<file path="config.mk">
export PLATFORM = asap7
export DESIGN_NAME = rs_entry_tracker
export DESIGN_NICKNAME = d
export VERILOG_FILES = /design/src/rtl/rs_entry_tracker_pkg.sv /design/src/rtl/rs_free_pick.sv /design/src/rtl/rs_entry_tracker.sv
export SDC_FILE = /design/constraint.sdc
export NUM_CORES = 1
export LEC_CHECK = 0
export ABC_AREA = 1
export BUFFER_PORTS_ARGS = -buffer_cell BUFx2_ASAP7_75t_R
export CORE_MARGIN = 2
export CORE_UTILIZATION = 55
export CORNER = WC
export DETAILED_ROUTE_END_ITERATION = 12
export PLACE_DENSITY = 0.79
export RECOVER_POWER = 25
export SYNTH_ARGS = -nofsm -noshare
export SYNTH_HDL_FRONTEND = slang
export SYNTH_SLANG_ARGS = --single-unit
</file>
<file path="constraint.sdc">
# times in ps, capacitances in fF
create_clock -name clk -period 620 [get_ports clk]
set_input_delay 124 -clock clk [delete_from_list [all_inputs] [get_ports clk]]
set_output_delay 124 -clock clk [all_outputs]
set_load 3 [all_outputs]
</file>
<file path="src/rtl/rs_entry_tracker_pkg.sv">
// rs_entry_tracker_pkg: shared reservation-station sizing and entry lifecycle state encoding.
package rs_entry_tracker_pkg;
    localparam int RS_ENTRIES = 8;
    localparam int RS_IDX_W   = $clog2(RS_ENTRIES);
    typedef enum logic [1:0] {RS_FREE, RS_ALLOC, RS_ISSUED} rs_state_e;
endpackage

</file>
<file path="src/rtl/rs_free_pick.sv">
// rs_free_pick: lowest-index priority encoder over the free-entry vector.
module rs_free_pick #(
    parameter int N = 8,
    parameter int W = $clog2(N)
) (
    input  logic [N-1:0] free,
    output logic [W-1:0] idx,
    output logic         any
);
    always_comb begin
        idx = '0;
        for (int i = N - 1; i >= 0; i--)
            if (free[i]) idx = W'(i);
        any = |free;
    end
endmodule

</file>
<file path="src/rtl/rs_entry_tracker.sv">
// rs_entry_tracker: per-entry FREE/ALLOCATED/ISSUED lifecycle for the reservation station.
module rs_entry_tracker
    import rs_entry_tracker_pkg::*;
#(
    parameter int RS_ENTRIES = rs_entry_tracker_pkg::RS_ENTRIES,
    parameter int IDX_W      = $clog2(RS_ENTRIES),
    parameter int CNT_W      = $clog2(RS_ENTRIES + 1)
) (
    input  logic                  clk,
    input  logic                  rst_n,
    input  logic                  alloc_req,
    output logic                  alloc_ready,
    output logic [IDX_W-1:0]      alloc_entry,
    input  logic                  issue_valid,
    input  logic [IDX_W-1:0]      issue_entry,
    input  logic                  retire_rs_valid,
    input  logic [IDX_W-1:0]      retire_rs_entry,
    input  logic                  flush,
    output logic [RS_ENTRIES-1:0] occupied,
    output logic [RS_ENTRIES-1:0] issued,
    output logic [CNT_W-1:0]      free_count,
    output logic                  full,
    output logic                  empty,
    output logic                  proto_err
);
    rs_state_e             state [RS_ENTRIES];
    logic [RS_ENTRIES-1:0] free_vec;
    logic                  alloc_ok, issue_ok, retire_ok, err;

    always_comb begin
        for (int i = 0; i < RS_ENTRIES; i++) begin
            free_vec[i] = state[i] == RS_FREE;
            issued[i]   = state[i] == RS_ISSUED;
        end
        occupied = ~free_vec;
    end

    rs_free_pick #(.N(RS_ENTRIES), .W(IDX_W)) u_pick (
        .free (free_vec),
        .idx  (alloc_entry),
        .any  (alloc_ready)
    );

    // Legality is judged on pre-edge state, so legal ops always hit distinct entries.
    assign alloc_ok  = alloc_req && alloc_ready;
    assign issue_ok  = issue_valid && state[issue_entry] == RS_ALLOC;
    assign retire_ok = retire_rs_valid && state[retire_rs_entry] == RS_ISSUED;
    assign err       = (alloc_req && !alloc_ready) || (issue_valid && !issue_ok) ||
                       (retire_rs_valid && !retire_ok);

    always_ff @(posedge clk or negedge rst_n) begin
        if (!rst_n) begin
            for (int i = 0; i < RS_ENTRIES; i++) state[i] <= RS_FREE;
            free_count <= CNT_W'(RS_ENTRIES);
            proto_err  <= 1'b0;
        end else if (flush) begin
            for (int i = 0; i < RS_ENTRIES; i++) state[i] <= RS_FREE;
            free_count <= CNT_W'(RS_ENTRIES);
        end else begin
            if (alloc_ok)  state[alloc_entry]     <= RS_ALLOC;
            if (issue_ok)  state[issue_entry]     <= RS_ISSUED;
            if (retire_ok) state[retire_rs_entry] <= RS_FREE;
            free_count <= free_count + CNT_W'(retire_ok) - CNT_W'(alloc_ok);
            proto_err  <= proto_err | err;
        end
    end

    assign full  = free_count == '0;
    assign empty = free_count == CNT_W'(RS_ENTRIES);

    a_free_count: assert property (@(posedge clk) disable iff (!rst_n)
        free_count == CNT_W'($countones(free_vec)));
endmodule

</file>
<file path="asap7_excerpts/config.mk">
# Some lines of asap7/config.mk
# The design's config.mk overrides what is set with ?=.
export DONT_USE_CELLS          = *x1p*_ASAP7* *xp*_ASAP7*
export DONT_USE_CELLS          += SDF* ICG*
export IO_PLACER_H             ?= M4
export IO_PLACER_V             ?= M5
export PLACE_DENSITY ?= 0.60
export MIN_ROUTING_LAYER       ?= M2
export MIN_CLK_ROUTING_LAYER   ?= M4
export MAX_ROUTING_LAYER       ?= M7
</file>
<file path="asap7_excerpts/tech.lef">
# Some lines of asap7/lef/asap7_tech_1x_201209.lef
LAYER M2
  TYPE ROUTING ;
  DIRECTION HORIZONTAL ;
  WIDTH 0.018 ;
  PITCH 0.045 0.036 ;
END M2
LAYER M3
  TYPE ROUTING ;
  DIRECTION VERTICAL ;
  PITCH 0.036 ;
  WIDTH 0.018 ;
END M3
LAYER M4
  TYPE ROUTING ;
  DIRECTION HORIZONTAL ;
  PITCH 0.048 ;
  WIDTH 0.024 ;
END M4
LAYER M5
  TYPE ROUTING ;
  DIRECTION VERTICAL ;
  PITCH 0.048 ;
  WIDTH 0.024 ;
END M5
LAYER M6
  TYPE ROUTING ;
  DIRECTION HORIZONTAL ;
  PITCH 0.064 ;
  WIDTH 0.032 ;
END M6
LAYER M7
  TYPE ROUTING ;
  DIRECTION VERTICAL ;
  PITCH 0.064 ;
  WIDTH 0.032 ;
  TYPE ROUTING ;
  DIRECTION VERTICAL ;
END M7
# Some lines of asap7/lef/asap7sc7p5t_28_R_1x_220121a.lef
SITE asap7sc7p5t
  CLASS CORE ;
  SIZE 0.054 BY 0.270 ;
END asap7sc7p5t
</file>
<file path="asap7_excerpts/setRC.tcl">
# Some lines of asap7/setRC.tcl
# Resistance in kohm and capacitance in fF, per um of wire. Final timing uses extracted values instead.
set_layer_rc -layer M2 -resistance 4.62311E-02 -capacitance 1.84542E-01
set_layer_rc -layer M3 -resistance 3.63251E-02 -capacitance 1.53955E-01
set_layer_rc -layer M4 -resistance 2.03083E-02 -capacitance 1.89434E-01
set_layer_rc -layer M5 -resistance 1.93005E-02 -capacitance 1.71593E-01
set_layer_rc -layer M6 -resistance 1.18619E-02 -capacitance 1.76146E-01
set_layer_rc -layer M7 -resistance 1.25311E-02 -capacitance 1.47030E-01
set_wire_rc -signal -resistance 3.23151E-02 -capacitance 1.73323E-01
set_wire_rc -clock -resistance 5.13971E-02 -capacitance 1.44549E-01
</file>
<file path="asap7_excerpts/cells.lib">
/* An excerpt, not the whole library; the values are those that the flow read. Cells: for some kinds
   of gate, the type with the most total area after synthesis of run 1. Some cells of the worst
   setup path after layout of run 1 are included. Delay tables are given for some arcs of that path,
   cut to the rows and columns near its slews and loads. Of an arc's conditions, only those that set
   its delay on the path are kept. All files have the units and conditions of the first. Other
   cells, attributes and tables are omitted. */
/* asap7/lib/NLDM/asap7sc7p5t_AO_RVT_SS_nldm_211120.lib.gz */
library (asap7sc7p5t_AO_RVT_SS_nldm_211120) {
  delay_model : table_lookup;
  capacitive_load_unit (1,ff);
  leakage_power_unit : "1pW";
  time_unit : "1ps";
  voltage_unit : "1V";
  nom_temperature : 100;
  nom_voltage : 0.63;
  operating_conditions (PVT_0P63V_100C) {
    process : 1;
    temperature : 100;
    voltage : 0.63;
  }
  lu_table_template (delay_template_7x7_x1) {
    variable_1 : input_net_transition;
    variable_2 : total_output_net_capacitance;
  }
  cell (AO32x1_ASAP7_75t_R) {
    area : 0.11664;
    pin (Y) {
      direction : output;
      function : "(A1 * A2 * A3) + (B1 * B2)";
      max_capacitance : 46.08;
      timing () {
        related_pin : "A2";
        timing_sense : positive_unate;
        timing_type : combinational;
        when : "(A1 * A3 * B1 * !B2)";
        cell_fall (delay_template_7x7_x1) {
          index_1 ("20, 40, 80");
          index_2 ("0.72, 1.44, 2.88");
          values ( \
            "45.7238, 50.9727, 59.6455", \
            "50.6026, 55.8392, 64.5135", \
            "59.4623, 64.8919, 73.6724" \
          );
        }
      }
    }
    pin (A1) {
      direction : input;
      capacitance : 0.466978;
    }
    pin (A2) {
      direction : input;
      capacitance : 0.382854;
    }
    pin (A3) {
      direction : input;
      capacitance : 0.431154;
    }
    pin (B1) {
      direction : input;
      capacitance : 0.415392;
    }
    pin (B2) {
      direction : input;
      capacitance : 0.373094;
    }
  }
}
/* asap7/lib/NLDM/asap7sc7p5t_INVBUF_RVT_SS_nldm_220122.lib.gz */
library (asap7sc7p5t_INVBUF_RVT_SS_nldm_211120) {
  lu_table_template (delay_template_7x7_x1) {
    variable_1 : input_net_transition;
    variable_2 : total_output_net_capacitance;
  }
  cell (BUFx2_ASAP7_75t_R) {
    area : 0.0729;
    pin (Y) {
      direction : output;
      function : "A";
      max_capacitance : 92.16;
      timing () {
        related_pin : "A";
        timing_sense : positive_unate;
        timing_type : combinational;
        cell_fall (delay_template_7x7_x1) {
          index_1 ("20, 40, 80, 160");
          index_2 ("2.88, 5.76");
          values ( \
            "37.607, 45.5072", \
            "44.6455, 52.5143", \
            "56.051, 64.2226", \
            "71.0918, 79.6918" \
          );
        }
      }
    }
    pin (A) {
      direction : input;
      capacitance : 0.5065;
    }
  }
  cell (INVx1_ASAP7_75t_R) {
    area : 0.04374;
    pin (Y) {
      direction : output;
      function : "!A";
      max_capacitance : 46.08;
      timing () {
        related_pin : "A";
        timing_sense : negative_unate;
        timing_type : combinational;
        cell_fall (delay_template_7x7_x1) {
          index_1 ("20, 40, 80");
          index_2 ("1.44, 2.88, 5.76");
          values ( \
            "17.2632, 24.2587, 38.2193", \
            "23.5335, 31.9242, 45.8725", \
            "32.2549, 44.0278, 61.344" \
          );
        }
      }
    }
    pin (A) {
      direction : input;
      capacitance : 0.578766;
    }
  }
}
/* asap7/lib/NLDM/asap7sc7p5t_OA_RVT_SS_nldm_211120.lib.gz */
library (asap7sc7p5t_OA_RVT_SS_nldm_211120) {
  lu_table_template (delay_template_7x7_x1) {
    variable_1 : input_net_transition;
    variable_2 : total_output_net_capacitance;
  }
  cell (OAI21x1_ASAP7_75t_R) {
    area : 0.11664;
    pin (Y) {
      direction : output;
      function : "(!A1 * !A2) + (!B)";
      max_capacitance : 46.08;
      timing () {
        related_pin : "A2";
        timing_sense : negative_unate;
        timing_type : combinational;
        cell_fall (delay_template_7x7_x1) {
          index_1 ("20, 40");
          index_2 ("0.72, 1.44");
          values ( \
            "14.9205, 18.25", \
            "18.8855, 22.7291" \
          );
        }
      }
    }
    pin (A1) {
      direction : input;
      capacitance : 1.02824;
    }
    pin (A2) {
      direction : input;
      capacitance : 0.874367;
    }
    pin (B) {
      direction : input;
      capacitance : 1.16756;
    }
  }
}
/* asap7/lib/NLDM/asap7sc7p5t_SEQ_RVT_SS_nldm_220123.lib */
library (asap7sc7p5t_SEQ_RVT_SS_nldm_220123) {
  cell (DFFASRHQNx1_ASAP7_75t_R) {
    area : 0.37908;
    leakage_power () {
      value : 4004.39;
    }
    pin (QN) {
      direction : output;
      function : "IQN";
      max_capacitance : 46.08;
    }
    pin (CLK) {
      direction : input;
      capacitance : 0.433982;
    }
    pin (D) {
      direction : input;
      capacitance : 0.527811;
    }
    pin (RESETN) {
      direction : input;
      capacitance : 0.704025;
    }
    pin (SETN) {
      direction : input;
      capacitance : 1.02641;
    }
    ff (IQN,IQNN) {
      clear : "!SETN";
      clocked_on : "CLK";
      next_state : "!D";
      preset : "!RESETN";
    }
  }
}
/* asap7/lib/NLDM/asap7sc7p5t_SIMPLE_RVT_SS_nldm_211120.lib.gz */
library (asap7sc7p5t_SIMPLE_RVT_SS_nldm_211120) {
  lu_table_template (delay_template_7x7_x1) {
    variable_1 : input_net_transition;
    variable_2 : total_output_net_capacitance;
  }
  cell (NAND2x1_ASAP7_75t_R) {
    area : 0.08748;
    leakage_power () {
      value : 1019.9;
    }
    pin (Y) {
      direction : output;
      function : "(!A) + (!B)";
      max_capacitance : 46.08;
    }
    pin (A) {
      direction : input;
      capacitance : 0.924899;
    }
    pin (B) {
      direction : input;
      capacitance : 0.924444;
    }
  }
  cell (NAND2x2_ASAP7_75t_R) {
    area : 0.1458;
    pin (Y) {
      direction : output;
      function : "(!A) + (!B)";
      max_capacitance : 92.16;
      timing () {
        related_pin : "A";
        timing_sense : negative_unate;
        timing_type : combinational;
        cell_fall (delay_template_7x7_x1) {
          index_1 ("40, 80, 160, 320");
          index_2 ("1.44, 2.88");
          values ( \
            "18.0877, 22.2711", \
            "22.9801, 28.4405", \
            "28.4768, 36.2858", \
            "33.2281, 44.5056" \
          );
        }
      }
    }
    pin (A) {
      direction : input;
      capacitance : 1.79122;
    }
    pin (B) {
      direction : input;
      capacitance : 1.91095;
    }
  }
  cell (NOR2x1_ASAP7_75t_R) {
    area : 0.08748;
    leakage_power () {
      value : 1352.53;
    }
    pin (Y) {
      direction : output;
      function : "(!A * !B)";
      max_capacitance : 46.08;
    }
    pin (A) {
      direction : input;
      capacitance : 0.940205;
    }
    pin (B) {
      direction : input;
      capacitance : 0.955654;
    }
  }
}
</file>
# Word-level counts from Yosys, hierarchy flattened
# Cells that the tools add are included.
[word_totals] regBits=21 word_cells=93 out_inout_bits=27 inputBits=12
[classes] mux=27 addsub=2 n_bitwise=13 n_reduce_logical=24 eq_ne=11 order_cmp=6
[op_table] cell="16-bit two-way mux" n=6
[op_table] cell="3-bit two-way mux" n=8
[op_table] cell="8-bit NOT" n=3
[op_table] cell="2-bit demux with 3-bit select" n=3
[op_table] cell="2-bit == test (second input constant)" n=9
[op_table] cell="16-bit AND" n=1
[op_table] cell="8-bit AND" n=2
[op_table] cell="2-bit zero test" n=8
[op_table] cell="16-bit NOT" n=1
[op_table] cell="8-bit bitwise OR" n=2
[op_table] cell="2-bit two-way mux" n=7
[op_table] cell="2-bit binary-select mux with 3-bit select" n=2
[op_table] cell="4-bit greater-or-equal comparator (second input constant)" n=3
[op_table] cell="4-bit by 1-bit < comparator with 1-bit output (second input constant)" n=3
[op_table] cell="3-bit NOT with 4-bit output" n=3
[op_table] cell="1-bit logical AND" n=9
[op_table] cell="8-bit OR reduction" n=1
[op_table] cell="4-bit by 1-bit adder with 4-bit output" n=1
[op_table] cell="4-bit == test (second input constant)" n=1
[op_table] cell="4-bit zero test" n=1
[op_table] cell="4-bit two-way mux" n=1
[op_table] cell="4-bit by 1-bit subtractor with 4-bit output" n=1
[op_table] cell="1-bit zero test" n=3
[op_table] cell="2-bit by 1-bit == test with 1-bit output (second input constant)" n=1
[op_table] cell="other kinds (2)" n=3

# Logic depth before layout (Yosys ltp)
# Gate-level depths: netlist of run 1.
[logic_depth] ltp_word=24 ltp_mapped=13 depth_no_buf=13

# Hierarchy
# A second synthesis of run 1 with hierarchy kept.
[unflattened] hier_cells=292 area_unflattened_um2=33.753
[modules_own_cells] mod="rs_entry_tracker" seq_area_each_um2=7.961 area_per_inst_um2=31.784 instances=1 cells_per_inst=270
[modules_own_cells] mod="rs_free_pick" seq_area_each_um2=0.000 area_per_inst_um2=1.968 instances=1 cells_per_inst=22

# Worst setup path before layout of run 1
# Ideal clock, no wire load.
[synth_timing] kind="input to register" start="input retire_rs_entry[1]" end="register free_count[2]" required_ps=584.0 cell_stages=10 setup_ps=36.0 n_path_buf=1 setup_slack_ps=107.5 arrival_ps=476.5 path_cell_list="BUFx2 > OAI21x1 > AOI21x1 > NOR2x1 > NOR3x1 > AND2x4 > OAI21x1 > FAx1 > XOR2x2 > NOR2x1"
[synth_between] elab_chain_cells=9
[synth_lines] element="start: declaration" line_no="rs_entry_tracker.sv:17" rtl="input logic [IDX_W-1:0] retire_rs_entry,"
[synth_lines] element="3-bit NOT with 4-bit output (implied by the code)" line_no="rs_entry_tracker.sv:47" rtl="assign retire_ok = retire_rs_valid && state[retire_rs_entry] == RS_ISSUED;"
[synth_lines] element="2-bit binary-select mux with 3-bit select" line_no="rs_entry_tracker.sv:47"
[synth_lines] element="2-bit two-way mux (implied by the code) (2 in series)" line_no="rs_entry_tracker.sv:47"
[synth_lines] element="2-bit == test" line_no="rs_entry_tracker.sv:47"
[synth_lines] element="1-bit logical AND" line_no="rs_entry_tracker.sv:47"
[synth_lines] element="4-bit by 1-bit adder with 4-bit output" line_no="rs_entry_tracker.sv:63" rtl="free_count <= free_count + CNT_W'(retire_ok) - CNT_W'(alloc_ok);"
[synth_lines] element="4-bit by 1-bit subtractor with 4-bit output" line_no="rs_entry_tracker.sv:63"
[synth_lines] element="4-bit two-way mux" line_no="rs_entry_tracker.sv:56" rtl="end else if (flush) begin"
[synth_lines] element="end signal: assignment" line_no="rs_entry_tracker.sv:54" rtl="free_count <= CNT_W'(RS_ENTRIES);"
[synth_lines] element="end signal: assignment" line_no="rs_entry_tracker.sv:58" rtl="free_count <= CNT_W'(RS_ENTRIES);"
[synth_lines] element="end signal: assignment" line_no="rs_entry_tracker.sv:63"
[synth_lines] element="end: declaration" line_no="rs_entry_tracker.sv:21" rtl="output logic [CNT_W-1:0] free_count,"
# Every way passes these cells. The select of a mux whose other input is x is not followed.
# A chain may end at the register's enable or synchronous reset.

# Worst setup path after layout of run 1
[layout_timing] start="register state[3] in the netlist's numbering" end="output alloc_entry[0]"
[layout_between] elab_chain_cells=8
[layout_lines] element="start: declaration" line_no="rs_entry_tracker.sv:26" rtl="rs_state_e state [RS_ENTRIES];"
[layout_lines] element="start signal: indexed assignment" line_no="rs_entry_tracker.sv:60" rtl="if (alloc_ok) state[alloc_entry] <= RS_ALLOC;"
[layout_lines] element="start signal: indexed assignment" line_no="rs_entry_tracker.sv:61" rtl="if (issue_ok) state[issue_entry] <= RS_ISSUED;"
[layout_lines] element="start signal: indexed assignment" line_no="rs_entry_tracker.sv:62" rtl="if (retire_ok) state[retire_rs_entry] <= RS_FREE;"
[layout_lines] element="2-bit zero test" line_no="rs_entry_tracker.sv:32" rtl="free_vec[i] = state[i] == RS_FREE;"
[layout_lines] element="3-bit two-way mux (7 in series)" line_no="rs_free_pick.sv:13" rtl="if (free[i]) idx = W'(i);"
[layout_lines] element="end: declaration" line_no="rs_entry_tracker.sv:13" rtl="output logic [IDX_W-1:0] alloc_entry,"
# Every way passes these cells.

# Cells and area after synthesis of run 1, for the excerpt's cell types
[synth_cell_usage] cell_type="DFFASRHQNx1" n=21 area_um2=7.961
[synth_cell_usage] cell_type="NOR2x1" n=41 area_um2=3.587
[synth_cell_usage] cell_type="NAND2x1" n=34 area_um2=2.974
[synth_cell_usage] cell_type="OAI21x1" n=20 area_um2=2.333
[synth_cell_usage] cell_type="INVx1" n=40 area_um2=1.750
[synth_cell_usage] cell_type="NAND2x2" n=10 area_um2=1.458
[synth_cell_usage] cell_type="BUFx2" n=5 area_um2=0.364
[synth_cell_usage] cell_type="AO32x1" n=1 area_um2=0.117
[synth_cell_usage] cell_type="other types (25)" n=121 area_um2=13.064
[synth_cell_usage] cell_type="total" n=293 area_um2=33.607

# Cell delays on the worst setup path of the routed design of run 1
# Extracted parasitics: loads include the wires, and delays are computed at the effective capacitance, not at the whole load.
[layout_path_start] kind="register to output" launch_clk_at_ps=72.4
[layout_arcs] cell_type="DFFASRHQNx1" arc="CLK->QN" edges="rise->rise" wire_delay_in_ps=0.0 input_slew_ps=61.4 fanout=4 load_fF=5.63 cell_delay_ps=136.3 t_out_ps=208.7
[layout_arcs] cell_type="NAND2x2" arc="A->Y" edges="rise->fall" wire_delay_in_ps=0.8 input_slew_ps=101.5 fanout=3 load_fF=1.75 cell_delay_ps=25.7 t_out_ps=235.2
[layout_arcs] cell_type="AO32x1" arc="A2->Y" edges="fall->fall" wire_delay_in_ps=0.1 input_slew_ps=30.6 fanout=1 load_fF=1.12 cell_delay_ps=51.2 t_out_ps=286.5
[layout_arcs] cell_type="AOI21x1" arc="A2->Y" edges="fall->rise" wire_delay_in_ps=0.1 input_slew_ps=23.6 fanout=1 load_fF=1.46 cell_delay_ps=24.3 t_out_ps=311.0
[layout_arcs] cell_type="OAI21x1" arc="A2->Y" edges="rise->fall" wire_delay_in_ps=0.2 input_slew_ps=35.3 fanout=1 load_fF=1.06 cell_delay_ps=19.7 t_out_ps=330.9
[layout_arcs] cell_type="NAND2x1" arc="B->Y" edges="fall->rise" wire_delay_in_ps=0.1 input_slew_ps=26.6 fanout=4 load_fF=4.35 cell_delay_ps=43.5 t_out_ps=374.5
[layout_arcs] cell_type="INVx1" arc="A->Y" edges="rise->fall" wire_delay_in_ps=0.5 input_slew_ps=77.0 fanout=4 load_fF=4.37 cell_delay_ps=51.6 t_out_ps=426.6
[layout_arcs] cell_type="BUFx2" arc="A->Y" edges="fall->fall" wire_delay_in_ps=0.8 input_slew_ps=62.3 fanout=1 load_fF=3.25 cell_delay_ps=51.8 t_out_ps=479.3
[layout_path_end] arrival_ps=479.7 required_ps=496.0 setup_slack_ps=16.3

==> metrics.yaml, run 1 <==
placed_design:
  dp_hpwl_microns: 603.1
  dp_slack_ps: 23.11
  gp_congestion: 0.5990
  port_buffers: 38
setup_path:
  critPathLaunchType: "register"
  cp_slowest_cell: "DFFASRHQNx1"
  critical_path_class: "register to output pin"
  crit_path_end_kind: "output pin"
  path_cells: "NAND2x2 > AO32x1 > AOI21x1 > OAI21x1 > NAND2x1 > INVx1 > BUFx2"
  critPathBufInv: 2
  cp_top_family: "flip-flops"
  slowest_delay_ps: 136
  cp_data_arrival_time_ps: 480
  critPathRequiredTime_ps: 496
  crit_fanout: 4
routing:
  drc: 0
  antenna_left: 0
  wl_m3_microns: 369
  vias_per_cell: 6.470
  m2_length_microns: 271
  drt-total-wl_microns: 731
  dr.pass1.iters: 3
  vias: 2614
  wl_m4_microns: 61
  wl_per_cell_microns: 1.809
  drt_iter0_drc: 70
min_path:
  hp-class: "input port to asynchronous set/reset pin"
clock_network:
  postCtsSetupBuffers: 0
  htree_levels: 1
  root_buffer: "BUFx2"
  cts_buffers: 3
  path_clk_slew_ps: 66
  cts.path.max_buffers: 2
  cts_tree: "done"
  cts_hold_buffers: 0
  cts.sinks: 21
  post_cts_resized: 0
  clk-insertion-delay-late_ps: 75
grt:
  busiest_layer: "M2"
  grt_first_pass_wirelength_mm: 1.174
  grt-ovfl-total: 0
  grt_max_degree: 22
  grt_pass1_vias: 2416
  grtUsageTotal_pct: 6.422
  m2_usage_pct: 14.40
  use_m4_pct: 1.329
  gr-usage-m3_pct: 13.56
timing:
  finalSetupViolCount: 0
  relSlewSlack_pct: 52.54
  fin_ws_ps: 16.26
  rsz0062_at_grt: "no"
  skew_ps: 8.003
  fin_crit_sh_pct: 97.38
  clock.fmax_mhz: 1656
  tns_ps: 0
  worstMarginPinSlew_ps: 151.9
  period_minus_slack_ps: 603.7
  maxSlewViolCount: 0
  hold_viol: 0
yosys:
  synth.area.top_cells: "DFFASRHQNx1, NOR2x1, NAND2x1, AOI21x1, OAI21x1"
  synth_common_cells: "NOR2x1, INVx1, NAND2x1"
  syn_inst: 293
  synth_area_sq_um: 33.61
  ys.flop_type: "DFFASRHQNx1"
  avgSynthCellArea_sq_um: 0.1147
  synth_xor_xnor_area_share_pct: 1.432
  yosys_warnings: 1
  synth_comb_area_leader: "simple AND/OR/NAND/NOR gates"
  yosys.area_share.simple_pct: 40.48
  synth_top_area_share_pct: 23.69
  synth_compound_area_share_pct: 22.47
  synthDistinctLibCells: 33
  ys_seq_area_share_pct: 23.69
  synth.most_common_cell: "NOR2x1"
  async_flop_share_pct: 100.0
  ys_ff_latch: 21
  synth_adder_area_share_pct: 0.6074
  yosysTopAreaCell: "DFFASRHQNx1"
floorplanning:
  core_sq_um: 58.38
  start_util_pct: 57.57
  io_pins: 39
  dieHeight_microns: 11.82
  dieArea_sq_um: 139.6
  core.rowCount: 28
  die_w_microns: 11.82
cells_and_area:
  diodes: 0
  fillers: 355
  final_util_pct: 65.81
  regArea_sq_um: 7.961
  multiInputGateArea_sq_um: 21.84
  final_nets: 362
  drive_above_1_share_pct: 25.86
  syn_to_final_growth_pct: 14.32
flow_run:
  max_cap_violations: 0
power:
  power-per-cell-area_nw_per_um2: 2101
  p_leak_nw: 446.7
  ir_worst_vdd_uv: 745.3
run_status:
  status: "complete, no violations"
-- stage by stage --
stage	area [sq um]	std cells	hold WS, ps	total power, mW
floorplan	34.48	313	78.24	0.05414
global placement	38.00	400	81.76	0.06103
detailed placement	38.00	400	83.49	0.06139
CTS	38.42	404	63.24	0.08064
global route	38.42	404	64.46	0.08319
finish	38.42	404	60.86	0.08070
-- final cells by class --
type / instances / share of cell area [%]
multi-input combinational: 208 / 56.85
sequential: 21 / 20.72
timing repair buffer: 42 / 7.970
inverter: 52 / 6.717
tap: 56 / 4.250
tie: 21 / 2.391
clock buffer: 4 / 1.101
-- routing by layer --
layer | up-vias | part of all wire (%)
M7 | - | 0
M2 | 1411 | 37
M6 | 0 | 0
M5 | 0 | 4.0
M4 | 26 | 8.3
M1 | 1013 | -
M3 | 164 | 50
-- worst reg2reg max path, stage delays in order, from the launching register on --
cell and delay, ps:
DFFASRHQNx1 149, NAND2x2 51, INVx5 19, NOR2x2 24, NAND2x2 24, INVx4 18, NAND2x2 15, AND2x4 30
OAI21x1 20, INVx4 23, OAI21x1 32, FAx1 70, AND2x2 39
-- flip-flops by register name, summed over array words and instances (netlist names) --
name / cells
state: 16
proto_err: 1
free_count: 4
-- report_power, final --
part | leakage (nW) | switching [mW] | internal [mW]
registers | 41.7 | 0.00292 | 0.0224
clock network | 7.07 | 0.0108 | 0.00923
logic | 398 | 0.0208 | 0.0142
total | 447 | 0.0345 | 0.0458
-- layout by cell type, fill, tap and decap left out, types with 10 or more instances in the layout --
cell type     n
AND3x1       21
AO21x1       17
AOI21x1      25
BUFx2        45
DFFASRHQNx1  21
INVx1        40
NAND2x1      34
NAND2x2      10
NOR2x1       41
OAI21x1      20
TIEHIx1      21
-- worst paths after layout --
| path | from | end | slack [ps] | depth (start not counted) |
|---|---|---|---|---|
| setup / recovery | state[3] | alloc_entry[0] | 16 | 7 |
| hold / removal | rst_n | free_count[1] | 61 | 1 |
| setup reg to reg | state[11] | free_count[1] | 89 | 12 |
| hold reg to reg | proto_err | proto_err | 80 | 1 |
| max in group asynchronous | rst_n | free_count[3] | 483 | 1 |
| min in group clk | proto_err | proto_err | 80 | 1 |
-- cells by family (layout without fill, tap and decap cells) --
family	count (synthesis)	after routing
other	1	21
and+or+nand+nor	136	136
xor gates and xnor gates	3	3
DFF	21	21
buffers and inverters	63	98
AOI/OAI and AO/OA	68	68
adders and majority gates	1	1
Power figures use the tool's default switching activity.
==> run 2: changes to the inputs <==
--- a/config.mk
+++ b/config.mk
@@ -7,7 +7,7 @@
 export LEC_CHECK = 0
 export ABC_AREA = 1
 export BUFFER_PORTS_ARGS = -buffer_cell BUFx2_ASAP7_75t_R
-export CORE_MARGIN = 2
+export CORE_MARGIN = 1
 export CORE_UTILIZATION = 55
 export CORNER = WC
 export DETAILED_ROUTE_END_ITERATION = 12
==> run 2 against run 1 <==
  * Final cell count did not move
  * Clock power fell by 3%
  * Sequential share of layout area hardly changed
  * Maximum frequency up 0.56%
  * Critical path depth unchanged
  * Non-clock buffer count unchanged
  * First-iteration DRC count fell by 54%
  * Global-route usage up 2.5 points
  * Utilization is 0.43 points lower
==> metrics.yaml, run 2 (same netlist as run 1, synthesis figures left out) <==
cells_and_area:
  final_nets: 362  # unchanged
  fillers: 364  # +2.5%
  stdcell_area_sq_um: 38.43  # about the same
  syn_to_final_growth_pct: 14.36  # about the same
  reg_top3: "state: 16 flops, free_count: 4 flops, proto_err: 1 flops"
  final_cell_mix: "BUFx2, NOR2x1, INVx1"
  regMostFlops: "state"
  multiInputGateArea_sq_um: 21.84  # unchanged
  diodes: 0  # unchanged
  final_common_cell: "BUFx2"
  drive_above_1_share_pct: 25.86  # unchanged
  regArea_sq_um: 7.961  # unchanged
  largest_reg_flops: 16  # unchanged
timing:
  finalSetupViolCount: 0  # unchanged
  fin_crit_sh_pct: 96.83  # -0.54 points
  worstMarginPinSlew_ps: 156.8  # +4.884 ps
  period_minus_slack_ps: 600.4  # -3.373 ps
  fin_ws_ps: 19.63  # +3.373 ps
  clock.fmax_mhz: 1666  # +0.56%
  hold_viol: 0  # unchanged
  tns_ps: 0  # unchanged
  hold_slack_ps: 60.86  # -0.003600 ps
  relSlewSlack_pct: 51.02  # -1.5 points
  skew_ps: 8.594  # +0.5911 ps
  rsz0062_at_grt: "no"
  maxSlewViolCount: 0  # unchanged
placed_design:
  port_buffers: 38  # unchanged
  dp_slack_ps: 37.12  # +14.01 ps
  gp_congestion: 0.5794  # -3.3%
  dp_hpwl_microns: 563.3  # -6.6%
  place_area_sq_um: 38.01  # about the same
setup_path:
  critical_path_class: "register to output pin"
  crit_fanout: 4  # unchanged
  reg2reg_to: "free_count[2]"
  reg2reg_depth: 13  # +1
  reg2reg_slack_ps: 98  # +9 ps
  cp_slowest_cell: "DFFASRHQNx1"
  cp_data_arrival_time_ps: 476  # -3 ps
  crit_path_end_kind: "output pin"
  r2r-start: "state[11]"
  cp_top_family: "flip-flops"
  slowest_delay_ps: 133  # -3 ps
  critPathBufInv: 2  # unchanged
  critPathLaunchType: "register"
  critPathRequiredTime_ps: 496  # about the same
  path_cells: "NAND2x2 > AO32x1 > AOI21x1 > OAI21x1 > NAND2x1 > INVx1 > BUFx2"
grt:
  grt_pass1_vias: 2428  # +0.50%
  grt-ovfl-total: 0  # unchanged
  grt_max_degree: 22  # unchanged
  grtUsageTotal_pct: 8.897  # +2.5 points
  grt_first_pass_wirelength_mm: 1.116  # -4.9%
clock_network:
  post_cts_resized: 0  # unchanged
  clk-insertion-delay-late_ps: 73  # about the same
  cts.sinks: 21  # unchanged
  path_clk_slew_ps: 63  # -2 ps
  cts_tree: "done"
  cts.path.max_buffers: 2  # unchanged
  htree_levels: 1  # unchanged
  cts_hold_buffers: 0  # unchanged
  root_buffer: "BUFx2"
  cts_buffers: 3  # unchanged
  postCtsSetupBuffers: 0  # unchanged
floorplanning:
  core.rowCount: 28  # unchanged
  io_pins: 39  # unchanged
  die_w_microns: 9.816  # -17%
  dieHeight_microns: 9.816  # -17%
  start_util_pct: 57.17  # -0.40 points
  core_sq_um: 58.79  # +0.70%
  dieArea_sq_um: 96.35  # -31%
flow_run:
  max_cap_violations: 0  # unchanged
min_path:
  hp-class: "input port to asynchronous set/reset pin"
routing:
  drt_iter0_drc: 32  # -54%
  vias_per_cell: 6.448  # -0.34%
  drc: 0  # unchanged
  vias: 2605  # -0.34%
  drt-total-wl_microns: 681  # -6.8%
  wl_per_cell_microns: 1.686  # -6.8%
  antenna_left: 0  # unchanged
  dr.pass1.iters: 4  # +1
power:
  ir_worst_vdd_uv: 674.3  # -9.5%
  p_leak_nw: 447.1  # +0.11%
  power-per-cell-area_nw_per_um2: 2080  # -0.98%
  p_total_mw: 0.07995  # -0.94%
run_status:
  status: "complete, no violations"
[run 2: changes by cell type in the layout (fill, tap and decap cells not counted)]
cell	change
BUFx2	-1
BUFx3	+1
[run 2: how the worst max path moves through the flow]
stage / cells after the start / slack [ps] / startpoint / endpoint
6_report: 7 / 20 / state[2] / alloc_entry[0]
5_1_grt: 7 / 8 / state[3] / alloc_entry[0]
4_1_cts: 7 / 23 / state[3] / alloc_entry[0]
3_5_place_dp: 13 / 37 / retire_rs_entry[0] / free_count[2]
3_3_place_gp: 13 / 45 / retire_rs_entry[0] / free_count[2]
2_1_floorplan: 10 / 108 / retire_rs_entry[1] / free_count[2]
[run 2: where the power goes]
part | switching [mW] | internal [mW]
Sequential | 0.00295 | 0.0224
Combinational | 0.0205 | 0.0142
Clock | 0.0103 | 0.00921
[run 2: layer usage]
| metal | track usage, % | vias up | wire length, microns |
|---|---|---|---|
| M2 | 20.15 | 1407 | 242 |
| M4 | 1.581 | 31 | 59 |
| M3 | 18.45 | 154 | 352 |
| M6 | 0 | 0 | 0 |
| M7 | 0 | - | 0 |
| M5 | 2.819 | 0 | 27 |
| M1 | - | 1013 | - |
[run 2: per-stage QoR]
step,cells,utilization [%]
after global routing,404,65.38
after global placement,400,64.66
final,404,65.38
after detailed placement,400,64.66
after CTS,404,65.38
after floorplan,313,-
[run 2: cell type report]
type	instances	share of cell area (%)
repair buffers	42	8.005
inverters	52	6.715
flip-flops and latches	21	20.71
well taps	56	4.249
multi-input cells	208	56.83
clock buffers	4	1.100
tie cells	21	2.390
